===== src/rtl/mem_port_arbiter.sv =====
// mem_port_arbiter: shares one fixed-latency memory port between instruction fetch and load/store
module mem_port_arbiter #(
  parameter int MEM_LATENCY = 2,
  parameter int ADDR_W = 32,
  parameter int DATA_W = 32
) (
  input  logic              clk,
  input  logic              rst,
  input  logic              if_req_i,
  input  logic [ADDR_W-1:0] if_addr_i,
  output logic [DATA_W-1:0] if_rdata_o,
  output logic              if_ready_o,
  input  logic              mm_req_i,
  input  logic              mm_we_i,
  input  logic [ADDR_W-1:0] mm_addr_i,
  input  logic [DATA_W-1:0] mm_wdata_i,
  output logic [DATA_W-1:0] mm_rdata_o,
  output logic              mm_ready_o,
  output logic              mem_en_o,
  output logic              mem_we_o,
  output logic [ADDR_W-1:0] mem_addr_o,
  output logic [DATA_W-1:0] mem_wdata_o,
  input  logic [DATA_W-1:0] mem_rdata_i,
  output logic              busy_o
);
  localparam logic [1:0] IDLE = 2'd0, ISSUE = 2'd1, WAIT = 2'd2, DONE = 2'd3;
  logic [1:0] state_q, state_d;
  logic [3:0] cnt_q, cnt_d;
  logic owner_q, we_q, grant_mm, grant_if, last;
  // MM wins in IDLE; DONE can only hand the port to the other requester
  always_comb begin
    grant_mm = mm_req_i && (state_q == IDLE || (state_q == DONE && !owner_q));
    grant_if = if_req_i && ((state_q == IDLE && !mm_req_i) || (state_q == DONE && owner_q));
    last = state_q == WAIT && cnt_q <= 4'd1;
    cnt_d = state_q == ISSUE ? 4'(MEM_LATENCY) : (state_q == WAIT && cnt_q != 4'd0) ? cnt_q - 4'd1 : cnt_q;
    state_d = (grant_mm || grant_if) ? ISSUE : state_q == ISSUE ? WAIT : last ? DONE : state_q == DONE ? IDLE : state_q;
  end
  // state, latched access fields and registered outputs
  always_ff @(posedge clk) begin
    if (rst) begin
      state_q <= IDLE;
      cnt_q <= '0;
      owner_q <= 1'b0;
      we_q <= 1'b0;
      busy_o <= 1'b0;
      mem_en_o <= 1'b0;
      mem_we_o <= 1'b0;
      mem_addr_o <= '0;
      mem_wdata_o <= '0;
      if_ready_o <= 1'b0;
      mm_ready_o <= 1'b0;
      if_rdata_o <= '0;
      mm_rdata_o <= '0;
    end else begin
      state_q <= state_d;
      cnt_q <= cnt_d;
      busy_o <= state_d != IDLE;
      mem_en_o <= grant_mm || grant_if;
      mem_we_o <= grant_mm && mm_we_i;
      if_ready_o <= state_q == DONE && !owner_q;
      mm_ready_o <= state_q == DONE && owner_q;
      if (grant_mm || grant_if) begin
        owner_q <= grant_mm;
        we_q <= grant_mm && mm_we_i;
        mem_addr_o <= grant_mm ? mm_addr_i : if_addr_i;
        mem_wdata_o <= grant_mm ? mm_wdata_i : '0;
      end
      if (last && !owner_q) if_rdata_o <= mem_rdata_i;
      if (last && owner_q && !we_q) mm_rdata_o <= mem_rdata_i;
    end
  end
endmodule

===== config.mk =====
export PLATFORM = asap7
export DESIGN_NAME = mem_port_arbiter
export DESIGN_NICKNAME = d
export VERILOG_FILES = /design/src/rtl/mem_port_arbiter.sv
export SDC_FILE = /design/constraint.sdc
export NUM_CORES = 1
export LEC_CHECK = 0
export BUFFER_PORTS_ARGS = -buffer_cell BUFx2_ASAP7_75t_R
export CELL_PAD_IN_SITES_DETAIL_PLACEMENT = 1
export CELL_PAD_IN_SITES_GLOBAL_PLACEMENT = 2
export CORE_ASPECT_RATIO = 1.25
export CORE_MARGIN = 2
export CORE_UTILIZATION = 32
export CORNER = BC
export CTS_CLUSTER_DIAMETER = 40
export DETAILED_ROUTE_END_ITERATION = 7
export PLACE_DENSITY_LB_ADDON = 0.2
export SLEW_MARGIN = 20
export SYNTH_ARGS = -nofsm -noshare
export SYNTH_HDL_FRONTEND = slang
export SYNTH_SLANG_ARGS = --single-unit

===== constraint.sdc =====
# times in ps, capacitances in fF
create_clock -name clk -period 220 [get_ports clk]
set_input_delay 11 -clock clk [delete_from_list [all_inputs] [get_ports clk]]
set_output_delay 11 -clock clk [all_outputs]
set_load 1 [all_outputs]

===== asap7_excerpts/config.mk =====
# Some lines of asap7/config.mk
# The design's config.mk overrides what is set with ?=.
export DONT_USE_CELLS          = *x1p*_ASAP7* *xp*_ASAP7*
export DONT_USE_CELLS          += SDF* ICG*
export PLACE_DENSITY ?= 0.60
export MIN_ROUTING_LAYER       ?= M2
export MIN_CLK_ROUTING_LAYER   ?= M4
export MAX_ROUTING_LAYER       ?= M7

===== asap7_excerpts/tech.lef =====
# Some lines of asap7/lef/asap7_tech_1x_201209.lef
LAYER M1
  TYPE ROUTING ;
  DIRECTION VERTICAL ;
  PITCH 0.036 ;
  WIDTH 0.018 ;
END M1
LAYER M2
  TYPE ROUTING ;
  DIRECTION HORIZONTAL ;
  WIDTH 0.018 ;
  PITCH 0.045 0.036 ;
END M2
LAYER M3
  TYPE ROUTING ;
  DIRECTION VERTICAL ;
  PITCH 0.036 ;
  WIDTH 0.018 ;
END M3
LAYER M4
  TYPE ROUTING ;
  DIRECTION HORIZONTAL ;
  PITCH 0.048 ;
  WIDTH 0.024 ;
END M4
LAYER M5
  TYPE ROUTING ;
  DIRECTION VERTICAL ;
  PITCH 0.048 ;
  WIDTH 0.024 ;
END M5
LAYER M6
  TYPE ROUTING ;
  DIRECTION HORIZONTAL ;
  PITCH 0.064 ;
  WIDTH 0.032 ;
END M6
LAYER M7
  TYPE ROUTING ;
  DIRECTION VERTICAL ;
  PITCH 0.064 ;
  WIDTH 0.032 ;
  TYPE ROUTING ;
  DIRECTION VERTICAL ;
END M7
# Some lines of asap7/lef/asap7sc7p5t_28_R_1x_220121a.lef
SITE asap7sc7p5t
  CLASS CORE ;
  SIZE 0.054 BY 0.270 ;
END asap7sc7p5t

===== asap7_excerpts/setRC.tcl =====
# Some lines of asap7/setRC.tcl
# Resistance in kohm and capacitance in fF, per um of wire. Final timing uses extracted values instead.
set_layer_rc -layer M2 -resistance 4.62311E-02 -capacitance 1.84542E-01
set_layer_rc -layer M3 -resistance 3.63251E-02 -capacitance 1.53955E-01
set_layer_rc -layer M4 -resistance 2.03083E-02 -capacitance 1.89434E-01
set_layer_rc -layer M5 -resistance 1.93005E-02 -capacitance 1.71593E-01
set_layer_rc -layer M6 -resistance 1.18619E-02 -capacitance 1.76146E-01
set_layer_rc -layer M7 -resistance 1.25311E-02 -capacitance 1.47030E-01
set_wire_rc -signal -resistance 3.23151E-02 -capacitance 1.73323E-01
set_wire_rc -clock -resistance 5.13971E-02 -capacitance 1.44549E-01

===== asap7_excerpts/cells.lib =====
/* Parts of the Liberty data used for synthesis and timing (excerpt, values as in the source). It
   holds, for a selection of cell families, the type with the most instances after synthesis of the
   first run. Some cells of the worst setup path after layout of the first run are included. Delay
   tables are given for some arcs of that path, cut to the rows and columns near its slews and
   loads. All files have the units and conditions of the first. Other cells, attributes and tables
   are omitted. */
/* asap7/lib/NLDM/asap7sc7p5t_AO_RVT_FF_nldm_211120.lib.gz */
library (asap7sc7p5t_AO_RVT_FF_nldm_211120) {
  delay_model : table_lookup;
  capacitive_load_unit (1,ff);
  leakage_power_unit : "1pW";
  time_unit : "1ps";
  voltage_unit : "1V";
  nom_temperature : 0;
  nom_voltage : 0.77;
  operating_conditions (PVT_0P77V_0C) {
    process : 1;
    temperature : 0;
    voltage : 0.77;
  }
  lu_table_template (delay_template_7x7_x1) {
    variable_1 : input_net_transition;
    variable_2 : total_output_net_capacitance;
  }
  cell (AOI211x1_ASAP7_75t_R) {
    area : 0.17496;
    pin (Y) {
      direction : output;
      function : "(!A1 * !B * !C) + (!A2 * !B * !C)";
      max_capacitance : 46.08;
      timing () {
        related_pin : "A2";
        timing_sense : negative_unate;
        timing_type : combinational;
        cell_fall (delay_template_7x7_x1) {
          index_1 ("5, 10");
          index_2 ("0.72, 1.44");
          values ( \
            "11.5848, 14.623", \
            "12.9055, 16.0339" \
          );
        }
      }
    }
    pin (A1) {
      direction : input;
      capacitance : 0.91577;
    }
    pin (A2) {
      direction : input;
      capacitance : 0.997;
    }
    pin (B) {
      direction : input;
      capacitance : 0.975073;
    }
    pin (C) {
      direction : input;
      capacitance : 1.05968;
    }
  }
}
/* asap7/lib/NLDM/asap7sc7p5t_INVBUF_RVT_FF_nldm_220122.lib.gz */
library (asap7sc7p5t_INVBUF_RVT_FF_nldm_211120) {
  lu_table_template (delay_template_7x7_x1) {
    variable_1 : input_net_transition;
    variable_2 : total_output_net_capacitance;
  }
  cell (BUFx24_ASAP7_75t_R) {
    area : 0.4374;
    pin (Y) {
      direction : output;
      function : "A";
      max_capacitance : 1474.56;
      timing () {
        related_pin : "A";
        timing_sense : positive_unate;
        timing_type : combinational;
        cell_fall (delay_template_7x7_x1) {
          index_1 ("10, 20, 40");
          index_2 ("46.08, 92.16");
          values ( \
            "26.3266, 33.5742", \
            "29.6399, 36.8843", \
            "35.6936, 42.9291" \
          );
        }
      }
    }
    pin (A) {
      direction : input;
      capacitance : 2.60735;
    }
  }
  cell (BUFx2_ASAP7_75t_R) {
    area : 0.0729;
    pin (Y) {
      direction : output;
      function : "A";
      max_capacitance : 92.16;
      timing () {
        related_pin : "A";
        timing_sense : positive_unate;
        timing_type : combinational;
        cell_rise (delay_template_7x7_x1) {
          index_1 ("5, 10, 20, 40");
          index_2 ("1.44, 2.88, 5.76");
          values ( \
            "12.833, 15.1458, 19.2469", \
            "14.375, 16.6819, 20.7855", \
            "17.1077, 19.4002, 23.4934", \
            "20.8177, 23.184, 27.2907" \
          );
        }
        cell_fall (delay_template_7x7_x1) {
          index_1 ("20, 40, 80");
          index_2 ("1.44, 2.88");
          values ( \
            "18.1586, 20.3794", \
            "22.9131, 25.2633", \
            "29.5341, 32.0679" \
          );
        }
      }
    }
    pin (A) {
      direction : input;
      capacitance : 0.577042;
    }
  }
  cell (INVx1_ASAP7_75t_R) {
    area : 0.04374;
    leakage_power () {
      value : 32.6162;
    }
    pin (Y) {
      direction : output;
      function : "!A";
      max_capacitance : 46.08;
    }
    pin (A) {
      direction : input;
      capacitance : 0.683716;
    }
  }
}
/* asap7/lib/NLDM/asap7sc7p5t_OA_RVT_FF_nldm_211120.lib.gz */
library (asap7sc7p5t_OA_RVT_FF_nldm_211120) {
  lu_table_template (delay_template_7x7_x1) {
    variable_1 : input_net_transition;
    variable_2 : total_output_net_capacitance;
  }
  cell (OA211x2_ASAP7_75t_R) {
    area : 0.11664;
    leakage_power () {
      value : 109.87;
    }
    pin (Y) {
      direction : output;
      function : "(A1 * B * C) + (A2 * B * C)";
      max_capacitance : 92.16;
      timing () {
        related_pin : "A1";
        timing_sense : positive_unate;
        timing_type : combinational;
        cell_fall (delay_template_7x7_x1) {
          index_1 ("80, 160, 320");
          index_2 ("1.44, 2.88");
          values ( \
            "35.9326, 38.8888", \
            "45.5305, 48.688", \
            "60.4809, 63.9684" \
          );
        }
      }
    }
    pin (A1) {
      direction : input;
      capacitance : 0.541166;
    }
    pin (A2) {
      direction : input;
      capacitance : 0.570419;
    }
    pin (B) {
      direction : input;
      capacitance : 0.437017;
    }
    pin (C) {
      direction : input;
      capacitance : 0.447261;
    }
  }
}
/* asap7/lib/NLDM/asap7sc7p5t_SIMPLE_RVT_FF_nldm_211120.lib.gz */
library (asap7sc7p5t_SIMPLE_RVT_FF_nldm_250407) {
  lu_table_template (delay_template_7x7) {
    variable_1 : input_net_transition;
    variable_2 : total_output_net_capacitance;
  }
  cell (NAND2x1_ASAP7_75t_R) {
    area : 0.08748;
    cell_leakage_power : 73.0228;
    leakage_power () {
      value : 73.0228;
    }
    pin (Y) {
      direction : output;
      function : "(!A) + (!B)";
      max_capacitance : 46.08;
    }
    pin (A) {
      direction : input;
      capacitance : 1.07898;
    }
    pin (B) {
      direction : input;
      capacitance : 1.08055;
    }
  }
  cell (OR2x2_ASAP7_75t_R) {
    area : 0.08748;
    pin (Y) {
      direction : output;
      function : "(A) + (B)";
      max_capacitance : 92.16;
      timing () {
        related_pin : "A";
        timing_sense : positive_unate;
        timing_type : combinational;
        cell_fall (delay_template_7x7) {
          index_1 ("5, 10, 20");
          index_2 ("2.88, 5.76");
          values ( \
            "19.0773, 23.1727", \
            "20.2612, 24.362", \
            "22.4971, 26.5933" \
          );
        }
      }
    }
    pin (A) {
      direction : input;
      capacitance : 0.574119;
    }
    pin (B) {
      direction : input;
      capacitance : 0.572042;
    }
  }
}
/* asap7/lib/NLDM/asap7sc7p5t_SEQ_RVT_FF_nldm_220123.lib */
library (asap7sc7p5t_SEQ_RVT_FF_nldm_220123) {
  lu_table_template (delay_template_7x7) {
    variable_1 : input_net_transition;
    variable_2 : total_output_net_capacitance;
  }
  cell (DFFHQNx1_ASAP7_75t_R) {
    area : 0.2916;
    leakage_power () {
      value : 150.698;
    }
    pin (QN) {
      direction : output;
      function : "IQN";
      max_capacitance : 46.08;
    }
    pin (CLK) {
      direction : input;
      capacitance : 0.52201;
    }
    pin (D) {
      direction : input;
      capacitance : 0.62135;
    }
    ff (IQN,IQNN) {
      clocked_on : "CLK";
      next_state : "!D";
    }
  }
  cell (DFFHQNx2_ASAP7_75t_R) {
    area : 0.30618;
    pin (QN) {
      direction : output;
      function : "IQN";
      max_capacitance : 92.16;
      timing () {
        related_pin : "CLK";
        timing_sense : non_unate;
        timing_type : rising_edge;
        cell_fall (delay_template_7x7) {
          index_1 ("10, 20");
          index_2 ("1.44, 2.88");
          values ( \
            "41.4538, 45.5373", \
            "44.188, 48.2708" \
          );
        }
      }
    }
    pin (CLK) {
      direction : input;
      capacitance : 0.521959;
    }
    pin (D) {
      direction : input;
      capacitance : 0.621553;
    }
    ff (IQN,IQNN) {
      clocked_on : "CLK";
      next_state : "!D";
    }
  }
}

# Use of the excerpt's cells after synthesis of the first run
# synth_cells_by_type
cell_type	n	area_um2
OA211x2	160	18.662
INVx1	144	6.299
DFFHQNx1	141	41.116
NAND2x1	66	5.774
BUFx2	43	3.135
AOI211x1	31	5.424
OR2x2	1	0.087
other types (19)	168	17.452
all cells	754	97.948

# Slew, load and delay along the final worst setup path of the first run
# Extracted parasitics: loads include the wires, and delays are computed at the effective capacitance, not at the whole load.
# layout_launch
path_kind	reg2reg
launch_clock_arrival_ps	60.8
# layout_arcs
cell_type	pins	edges	input_wire_delay_ps	input_transition_ps	load_fF	arc_delay_ps	t_out_ps
DFFHQNx2	CLK -> QN	rise -> fall	0.0	11.0	2.31	44.1	105.0
OR2x2	A -> Y	fall -> fall	0.1	19.0	3.59	23.2	128.3
BUFx24	A -> Y	fall -> fall	0.3	13.9	74.13	22.0	150.6
OA211x2	A1 -> Y	fall -> fall	33.7	109.2	1.43	39.4	223.7
AOI21x1	B -> Y	fall -> rise	0.1	11.8	0.81	9.7	233.5
BUFx2	A -> Y	rise -> rise	0.1	16.5	1.04	15.5	249.1
AOI211x1	A2 -> Y	rise -> fall	0.0	6.6	0.71	12.0	261.1
BUFx2	A -> Y	fall -> fall	0.1	22.5	0.68	17.6	278.7
# layout_capture
t_arrival_ps	278.8
t_required_ps	277.4
slack_ps	-1.4

==> results of run 1 <==
-- routing by layer --
layer / wire [um] / up-vias
M7: 0 / -
M6: 0 / 0
M5: 135 / 0
M4: 422 / 118
M3: 1480 / 516
M2: 1240 / 4917
M1: - / 3728
-- flip-flops by register name, summed over array words and instances, names as in the netlist, 2 cells and up --
register,flops
if_rdata_o,32
cnt_q,4
mem_wdata_o,32
state_q,2
mm_rdata_o,32
mem_addr_o,32
-- synth_stat cells, types with 2 or more instances --
cell        n
AND3x1      3
AND4x1      2
AOI211x1   31
BUFx6f      9
INVx1     144
OA211x2   160
NAND2x1    66
AO21x1      8
DFFHQNx1  141
BUFx4f      2
BUFx2      43
AOI21x1    35
AND2x2     37
NAND3x1     2
BUFx3      20
OA21x2     40
OAI21x1     2
-- metrics by stage --
step           utilization [%]  TNS, ps  area (um^2)  worst slack, ps
4_1_cts                   47.1        0          140             11.2
6_report                  50.2    -10.6          150            -1.40
2_1_floorplan                -        0         97.9             39.1
3_5_place_dp              39.7        0          118             17.8
5_1_grt                   50.2   -0.114          150           -0.114
3_3_place_gp              39.7        0          118             18.8
-- layout make-up --
cell class              instances  area, um^2
clock buffers                  23        4.51
clock inverters                 8       0.627
fillers                      2212         149
inverters                     144        6.31
multi-input cells             395        44.1
flip-flops and latches        141        41.1
well taps                     142        4.14
repair buffers                648        48.7
-- worst max-delay path by stage --
| stage | start | to | cells past startpoint |
|---|---|---|---|
| 2_1_floorplan | state_q[0] | mm_rdata_o[0] | 7 |
| 4_1_cts | state_q[0] | mem_addr_o[25] | 6 |
| 3_5_place_dp | state_q[0] | state_q[0] | 5 |
| 6_report | state_q[0] | mem_addr_o[13] | 7 |
| 5_1_grt | state_q[0] | mem_addr_o[22] | 7 |
| 3_3_place_gp | state_q[0] | mem_en_o | 5 |
-- repair_timing --
action	in CTS	in global routing
endpoints found under the setup margin	0	28
resized for setup	0	3
endpoints found under the hold margin	131	47
setup buffers	0	4
hold buffers	230	122
-- report_power, final --
group / total (mW) / switching (mW) / internal, mW
Sequential: 1.37 / 0.0973 / 1.28
Clock: 0.991 / 0.408 / 0.582
Combinational: 1.59 / 0.718 / 0.876
-- tightest hold or removal path, delay by kind of cell --
kind	cells	cell delay [ps]
buffers and inverters	2	44
AOI/OAI and AO/OA	1	13
-- cells by family after synthesis --
logic type	share of synthesized area (%)
XOR/XNOR	0.164
AND/OR/NAND/NOR	10.8
flip-flops	42.0
buffers and inverters	13.0
AO/OA/AOI/OAI	34.0
==> flow_summary.yaml, run 1 <==
layout:
  fin_nets: 1480
  finalNonFillerCells: 1501
  drive_gt1_share_pct: 68.0
  area_growth_pct: 52.7
  layout_commonest_cell: "BUFx2"
  antennaDiodeCount: 0
  final_cell_mix: "616 x BUFx2, 160 x OA211x2, 143 x INVx1"
critical_path:
  ff2ff_path_depth: 7
  reg2reg_slack_ps: -1
  crit_family: "compound AO/OA/AOI/OAI gates"
  cpPeakStageDelay_ps: 44
  crit_top_cell: "BUFx2"
  crit_type: "flip-flop to flip-flop"
  critPathLaunchType: "flip-flop"
  path_buf_inv: 3
  required_ps: 277
  critical_path.cell_chain: "OR2x2, BUFx24, OA211x2, AOI21x1, BUFx2, AOI211x1, BUFx2"
  critPathSlowestCell: "DFFHQNx2"
  cp.arrival_ps: 279
  r2r_end: "mem_addr_o[13]"
  r2r_start: "state_q[0]"
  path_max_fanout: 99
  crit_path_end_kind: "flip-flop"
route:
  drc: 0
  vias: 9279
  antenna_left: 0
  via_per_inst: 6.18
  wl_um: 3280
  dr.pass1.iters: 4
  wl_per_cell_um: 2.19
  first_iter_violations: 172
sta:
  slew_headroom_pct: 63.6
  maxSlewViolCount: 0
  tightest_slew_ps: 117
  fmax_ghz: 4.52
  finalSetupViolCount: 13
  finClkSkew_ps: 2.93
  fin_crit_ps: 221
  hold_viol: 4
  fin_crit_sh_pct: 101
  holdWs_ps: -1.54
  worst_slack_ps: -1.40
floorplanning:
  initial_core_util_pct: 32.9
  core_region_area_um2: 298
  dieArea_um2: 463
  rows: 71
  die_w_um: 19.6
  ioPinCount: 266
  die_h_um: 23.6
flow_run:
  drv_cap: 0
power_and_ir_drop:
  power_mw: 3.96
  power.leakage_nw: 91.7
  ir_drop_v: 0.0101
  pwr_density_cell_nw_per_um2: 26500
placed_design:
  portBuffers: 265
  post-dp-hpwl_um: 2150
  place_congestion: 0.550
  dp.cells: 1115
worst_hold_path:
  min-delay-start: "rst"
  hold_depth: 3
  min_path_type: "input pin to flip-flop"
  worstHoldEndpoint: "mem_addr_o[31]"
clock_network:
  cts_buffers: 17
  cts_tree: "done"
  htreeDepth: 4
  insertion_delay_ps: 61
  cts-root-buf: "BUFx4"
  cts.sinks: 141
  path_clk_slew_ps: 11
  clockBufferDepth: 2
status:
  violations: "negative hold slack, negative setup slack"
  status: "finished, violations left"
global_route:
  overflow: 0
  grt_pass1_wl_um: 4740
  grt_use_m4_pct: 5.85
  grt_busiest_layer: "M2"
  grt_usage_pct: 8.00
  use_m3_pct: 14.7
  grt_pass1_vias: 8633
  grt_max_degree: 100
  grt_util_m2_pct: 16.1
synth:
  syn_inst: 754
  yosys_warnings: 1
  synth_flop_cell: "DFFHQNx1"
  synth_seq_area_share_pct: 42.0
  yosys.area.top_type: "DFFHQNx1"
  syn_nets: 887
  syn_avg_cell_area_um2: 0.130
  netlist.area_leader.share_pct: 42.0
  synth_cell_types: 26
  netlist_area_um2: 97.9
  ys_seq_elements: 141
  async_flop_share_pct: 0
  yosys-top-cells-area: "DFFHQNx1 42%, OA211x2 19%, INVx1 6.4%"
No activity file was read; power rests on OpenSTA's default activity.
==> run 2: changes to the inputs <==
--- a/config.mk
+++ b/config.mk
@@ -12,9 +12,10 @@
 export CORE_MARGIN = 2
 export CORE_UTILIZATION = 32
 export CORNER = BC
-export CTS_CLUSTER_DIAMETER = 40
+export CTS_CLUSTER_DIAMETER = 15
 export DETAILED_ROUTE_END_ITERATION = 7
 export PLACE_DENSITY_LB_ADDON = 0.2
+export REMOVE_ABC_BUFFERS = 1
 export SLEW_MARGIN = 20
 export SYNTH_ARGS = -nofsm -noshare
 export SYNTH_HDL_FRONTEND = slang
==> flow_summary.yaml, run 2 (synthesis gave the netlist of run 1 again) <==
status:
  status: "finished, violations left"
  violations: "negative setup slack"
critical_path:
  crit_type: "flip-flop to flip-flop"
  critPathSlowestCell: "DFFHQNx2"
  reg2reg_slack_ps: -1
  r2r_start: "state_q[0]"
  critical_path.cell_chain: "OR2x2, BUFx24, OA211x2, AOI21x1, BUFx2, AOI211x1, BUFx2"
  ff2ff_path_depth: 7
  r2r_end: "mem_addr_o[2]"
  cpPeakStageDelay_ps: 46
  crit_family: "compound AO/OA/AOI/OAI gates"
  path_max_fanout: 50
  path_buf_inv: 3
  required_ps: 276
  crit_path_end_kind: "flip-flop"
  crit_top_cell: "BUFx2"
  cp.arrival_ps: 278
  critPathLaunchType: "flip-flop"
sta:
  fin_crit_ps: 221
  fmax_ghz: 4.52
  rsz0062_at_grt: "no"
  fin_crit_sh_pct: 101
  maxSlewViolCount: 0
  tightest_slew_ps: 105
  finClkSkew_ps: 3.95
  slew_headroom_pct: 67.3
  finalSetupViolCount: 1
  hold_viol: 0
  worst_slack_ps: -1.16
clock_network:
  cts_buffers: 17
  cts.sinks: 141
  cts_tree: "done"
  path_clk_slew_ps: 11
  htreeDepth: 4
  clockBufferDepth: 2
  insertion_delay_ps: 63
  cts-root-buf: "BUFx4"
route:
  antenna_left: 0
  first_iter_violations: 167
  via_per_inst: 6.18
  wl_per_cell_um: 2.18
  drc: 0
  vias: 9293
  wl_um: 3280
  dr.pass1.iters: 6
floorplanning:
  dieArea_um2: 463
  ioPinCount: 266
  rows: 71
  initial_core_util_pct: 32.9
  core_region_area_um2: 298
  die_w_um: 19.6
  die_h_um: 23.6
worst_hold_path:
  min_path_type: "input pin to flip-flop"
  hold_depth: 5
  min-delay-start: "if_addr_i[8]"
  worstHoldEndpoint: "mem_addr_o[8]"
placed_design:
  portBuffers: 265
  dp.cells: 1114
  place_congestion: 0.539
  placed_area_um2: 118
  post-dp-hpwl_um: 2150
layout:
  design_area_um2: 150
  seqCellArea_um2: 41.1
  area_growth_pct: 53.6
  multi_input_area_um2: 44.1
  layout_commonest_cell: "BUFx2"
  drive_gt1_share_pct: 68.0
  fin_nets: 1484
  final_cell_mix: "623 x BUFx2, 160 x OA211x2, 143 x INVx1"
  fill_cells: 2240
  antennaDiodeCount: 0
  finalNonFillerCells: 1503
  final_util_pct: 50.5
global_route:
  grt_pass1_wl_um: 4780
  grt_usage_pct: 8.09
  grt_max_degree: 100
  overflow: 0
  grt_pass1_vias: 8617
power_and_ir_drop:
  power_mw: 4.06
  ir_drop_v: 0.00775
  pwr_density_cell_nw_per_um2: 27000
  power.leakage_nw: 92.8
flow_run:
  drv_cap: 0
==> run 2: cell count changes in the layout (fill, tap and decap cells not counted), sizes merged <==
| cell | previous run | this run |
|---|---|---|
| INV | 152 | 145 |
| BUF | 671 | 680 |
==> run 2: worst max path at each step <==
stage                           from              to  slack (ps)  cells after the start
after global placement    state_q[0]  mem_addr_o[22]          25                      5
after global routing      state_q[0]  mem_addr_o[24]           2                      8
after detailed placement  state_q[0]  mem_addr_o[22]          23                      5
after CTS                 state_q[0]   mem_addr_o[9]          10                      7
final                     state_q[0]   mem_addr_o[2]          -1                      7
after floorplan           state_q[0]  mem_wdata_o[0]        -184                      4
==> run 2: worst reg2reg max path, delay by kind of cell, from the launching register on <==
kind,cells,stage delay (ps)
AOI/OAI and AO/OA,3,84
DFF,1,46
buffers and inverters,3,57
and+or+nand+nor,1,28
==> run 2: cell type report <==
type,count,area share (%)
Timing Repair Buffer,652,32.6
Multi-Input combinational cell,395,29.3
Sequential cell,141,27.3
Inverter,144,4.20
Clock buffer,28,3.71
Tap cell,142,2.75
Clock inverter,1,0.0678
==> run 2: timing repair <==
item                                   in CTS  in global routing
setup endpoints to repair                   0                 65
hold buffers                              229                129
gates resized for setup                     0                  3
setup buffers                               0                  3
endpoints found under the hold margin     131                 52
==> run 2: stage by stage <==
stage	hold WS [ps]	setup TNS (ps)	setup slack, ps
detailed placement	24.1	0	23.5
floorplan	5.73	-17266	-184
CTS	-32.0	0	10.2
finish	2.91	-1.16	-1.16
global route	0.225	0	1.95
global placement	24.3	0	24.6
==> run 2: report_power, final <==
part / switching [mW] / total, mW / internal (mW)
combinational: 0.718 / 1.59 / 0.873
clock: 0.385 / 1.09 / 0.708
sequential: 0.0968 / 1.37 / 1.28
total: 1.20 / 4.06 / 2.86
==> run 2: routing by layer <==
| metal | up-vias | GRT usage [%] | wire length (um) |
|---|---|---|---|
| M7 | - | 0 | 0 |
| M6 | 0 | 0 | 0 |
| M5 | 6 | 2.74 | 127 |
| M4 | 123 | 6.25 | 469 |
| M3 | 515 | 13.9 | 1400 |
| M2 | 4915 | 17.3 | 1280 |
| M1 | 3734 | - | - |
==> run 3: changes to the inputs <==
--- a/config.mk
+++ b/config.mk
@@ -10,7 +10,7 @@
 export CELL_PAD_IN_SITES_GLOBAL_PLACEMENT = 2
 export CORE_ASPECT_RATIO = 1.25
 export CORE_MARGIN = 2
-export CORE_UTILIZATION = 32
+export CORE_UTILIZATION = 34
 export CORNER = BC
 export CTS_CLUSTER_DIAMETER = 15
 export DETAILED_ROUTE_END_ITERATION = 7
==> constraint.sdc (replaced) <==
# times in ps, capacitances in fF
create_clock -name clk -period 275 [get_ports clk]
set_input_delay 27.5 -clock clk [delete_from_list [all_inputs] [get_ports clk]]
set_output_delay 27.5 -clock clk [all_outputs]
set_load 1 [all_outputs]
==> flow_summary.yaml, run 3 (synthesis gave the netlist of run 1 again) <==
layout:
  antennaDiodeCount: 0
  final_cell_mix: "432 x BUFx2, 160 x OA211x2, 143 x INVx1"
  fin_nets: 1284
  drive_gt1_share_pct: 62.4
  layout_commonest_cell: "BUFx2"
  area_growth_pct: 37.8
  final_util_pct: 47.9
critical_path:
  crit_family: "flip-flops"
  path_max_fanout: 44
  critPathLaunchType: "flip-flop"
  critPathSlowestCell: "DFFHQNx1"
  crit_type: "flip-flop to flip-flop"
  path_buf_inv: 2
  cpPeakStageDelay_ps: 57
  critical_path.cell_chain: "NAND2x2, BUFx3, OAI21x1, BUFx6f, AND2x2, OA21x2"
  required_ps: 331
  cp.arrival_ps: 298
  crit_path_end_kind: "flip-flop"
route:
  antenna_left: 0
  wl_um: 3000
  vias: 8355
  drc: 0
  dr.pass1.iters: 4
  wl_per_cell_um: 2.31
  first_iter_violations: 196
  via_per_inst: 6.43
clock_network:
  clockBufferDepth: 2
  htreeDepth: 4
  cts_tree: "done"
  cts.sinks: 141
  path_clk_slew_ps: 11
  insertion_delay_ps: 62
  cts-root-buf: "BUFx4"
  cts_buffers: 17
sta:
  finalSetupViolCount: 0
  maxSlewViolCount: 0
  tightest_slew_ps: 104
  fmax_ghz: 4.14
  slew_headroom_pct: 67.5
  finClkSkew_ps: 3.25
  holdWs_ps: 3.03
  rsz0062_at_grt: "no"
  fin_crit_sh_pct: 87.9
  fin_crit_ps: 242
  hold_viol: 0
power_and_ir_drop:
  pwr_density_cell_nw_per_um2: 22700
  ir_drop_v: 0.00638
  power.leakage_nw: 80.7
floorplanning:
  ioPinCount: 266
  rows: 69
  initial_core_util_pct: 34.8
  core_region_area_um2: 282
  die_h_um: 23.0
  dieArea_um2: 441
  die_w_um: 19.2
flow_run:
  drv_cap: 0
placed_design:
  post-dp-hpwl_um: 2140
  place_congestion: 0.544
  portBuffers: 265
global_route:
  grt_pass1_wl_um: 4550
  overflow: 0
  grt_pass1_vias: 8160
  grt_usage_pct: 8.11
  grt_max_degree: 51
worst_hold_path:
  min_path_type: "input pin to flip-flop"
status:
  status: "complete, no violations"
run 3: per-layer routing:
layer	GRT usage [%]	routed length (um)	part of all wire [%]
M2	17.3	1160	39
M3	14.5	1280	43
M4	5.97	443	15
M5	2.38	116	3.9
M6	0	0	0
M7	0	0	0
run 3: stage by stage:
step | std cells | power, mW | instance area [um^2] | setup slack, ps | TNS (ps)
global route | 1300 | 3.17 | 135 | 34.5 | 0
floorplan | 680 | 1.87 | 91.5 | -129 | -9946
detailed placement | 1106 | 2.15 | 117 | 55.8 | 0
finish | 1300 | 3.06 | 135 | 33.4 | 0
CTS | 1300 | 3.09 | 135 | 57.8 | 0
global placement | 1106 | 2.15 | 117 | 55.6 | 0
run 3: worst reg2reg max path, stage by stage (launching register included):
cell,delay (ps)
DFFHQNx1,57
NAND2x2,19
BUFx3,27
OAI21x1,41
BUFx6f,26
AND2x2,50
OA21x2,16
run 3: cell type report:
type | instances | area, um^2
Fill cell | 2019 | 147
Inverter | 144 | 6.31
Timing Repair Buffer | 452 | 33.5
Clock buffer | 29 | 5.77
Tap cell | 138 | 4.02
Multi-Input combinational cell | 395 | 44.1
Sequential cell | 141 | 41.1
Clock inverter | 1 | 0.0729
run 3: worst paths after layout:
kind / startpoint / end / slack [ps] / cells past startpoint
setup / recovery: owner_q / mem_wdata_o[8] / 33 / 6
hold reg to reg: cnt_q[3] / cnt_q[3] / 44 / 1
hold / removal: if_req_i / mem_addr_o[30] / 3 / 4
setup reg to reg: owner_q / mem_wdata_o[8] / 33 / 6
run 3: what timing repair did:
item,4_1_cts,5_1_grt
gates resized for setup,0,0
setup buffers,0,0
hold buffers,164,0
hold endpoints to repair,131,0
run 3: power breakdown:
part           total (mW)  switching (mW)  leakage [nW]  internal [mW]
registers            1.10          0.0827          23.0           1.02
logic                1.07           0.516          52.2          0.552
clock network       0.893           0.308          5.53          0.586
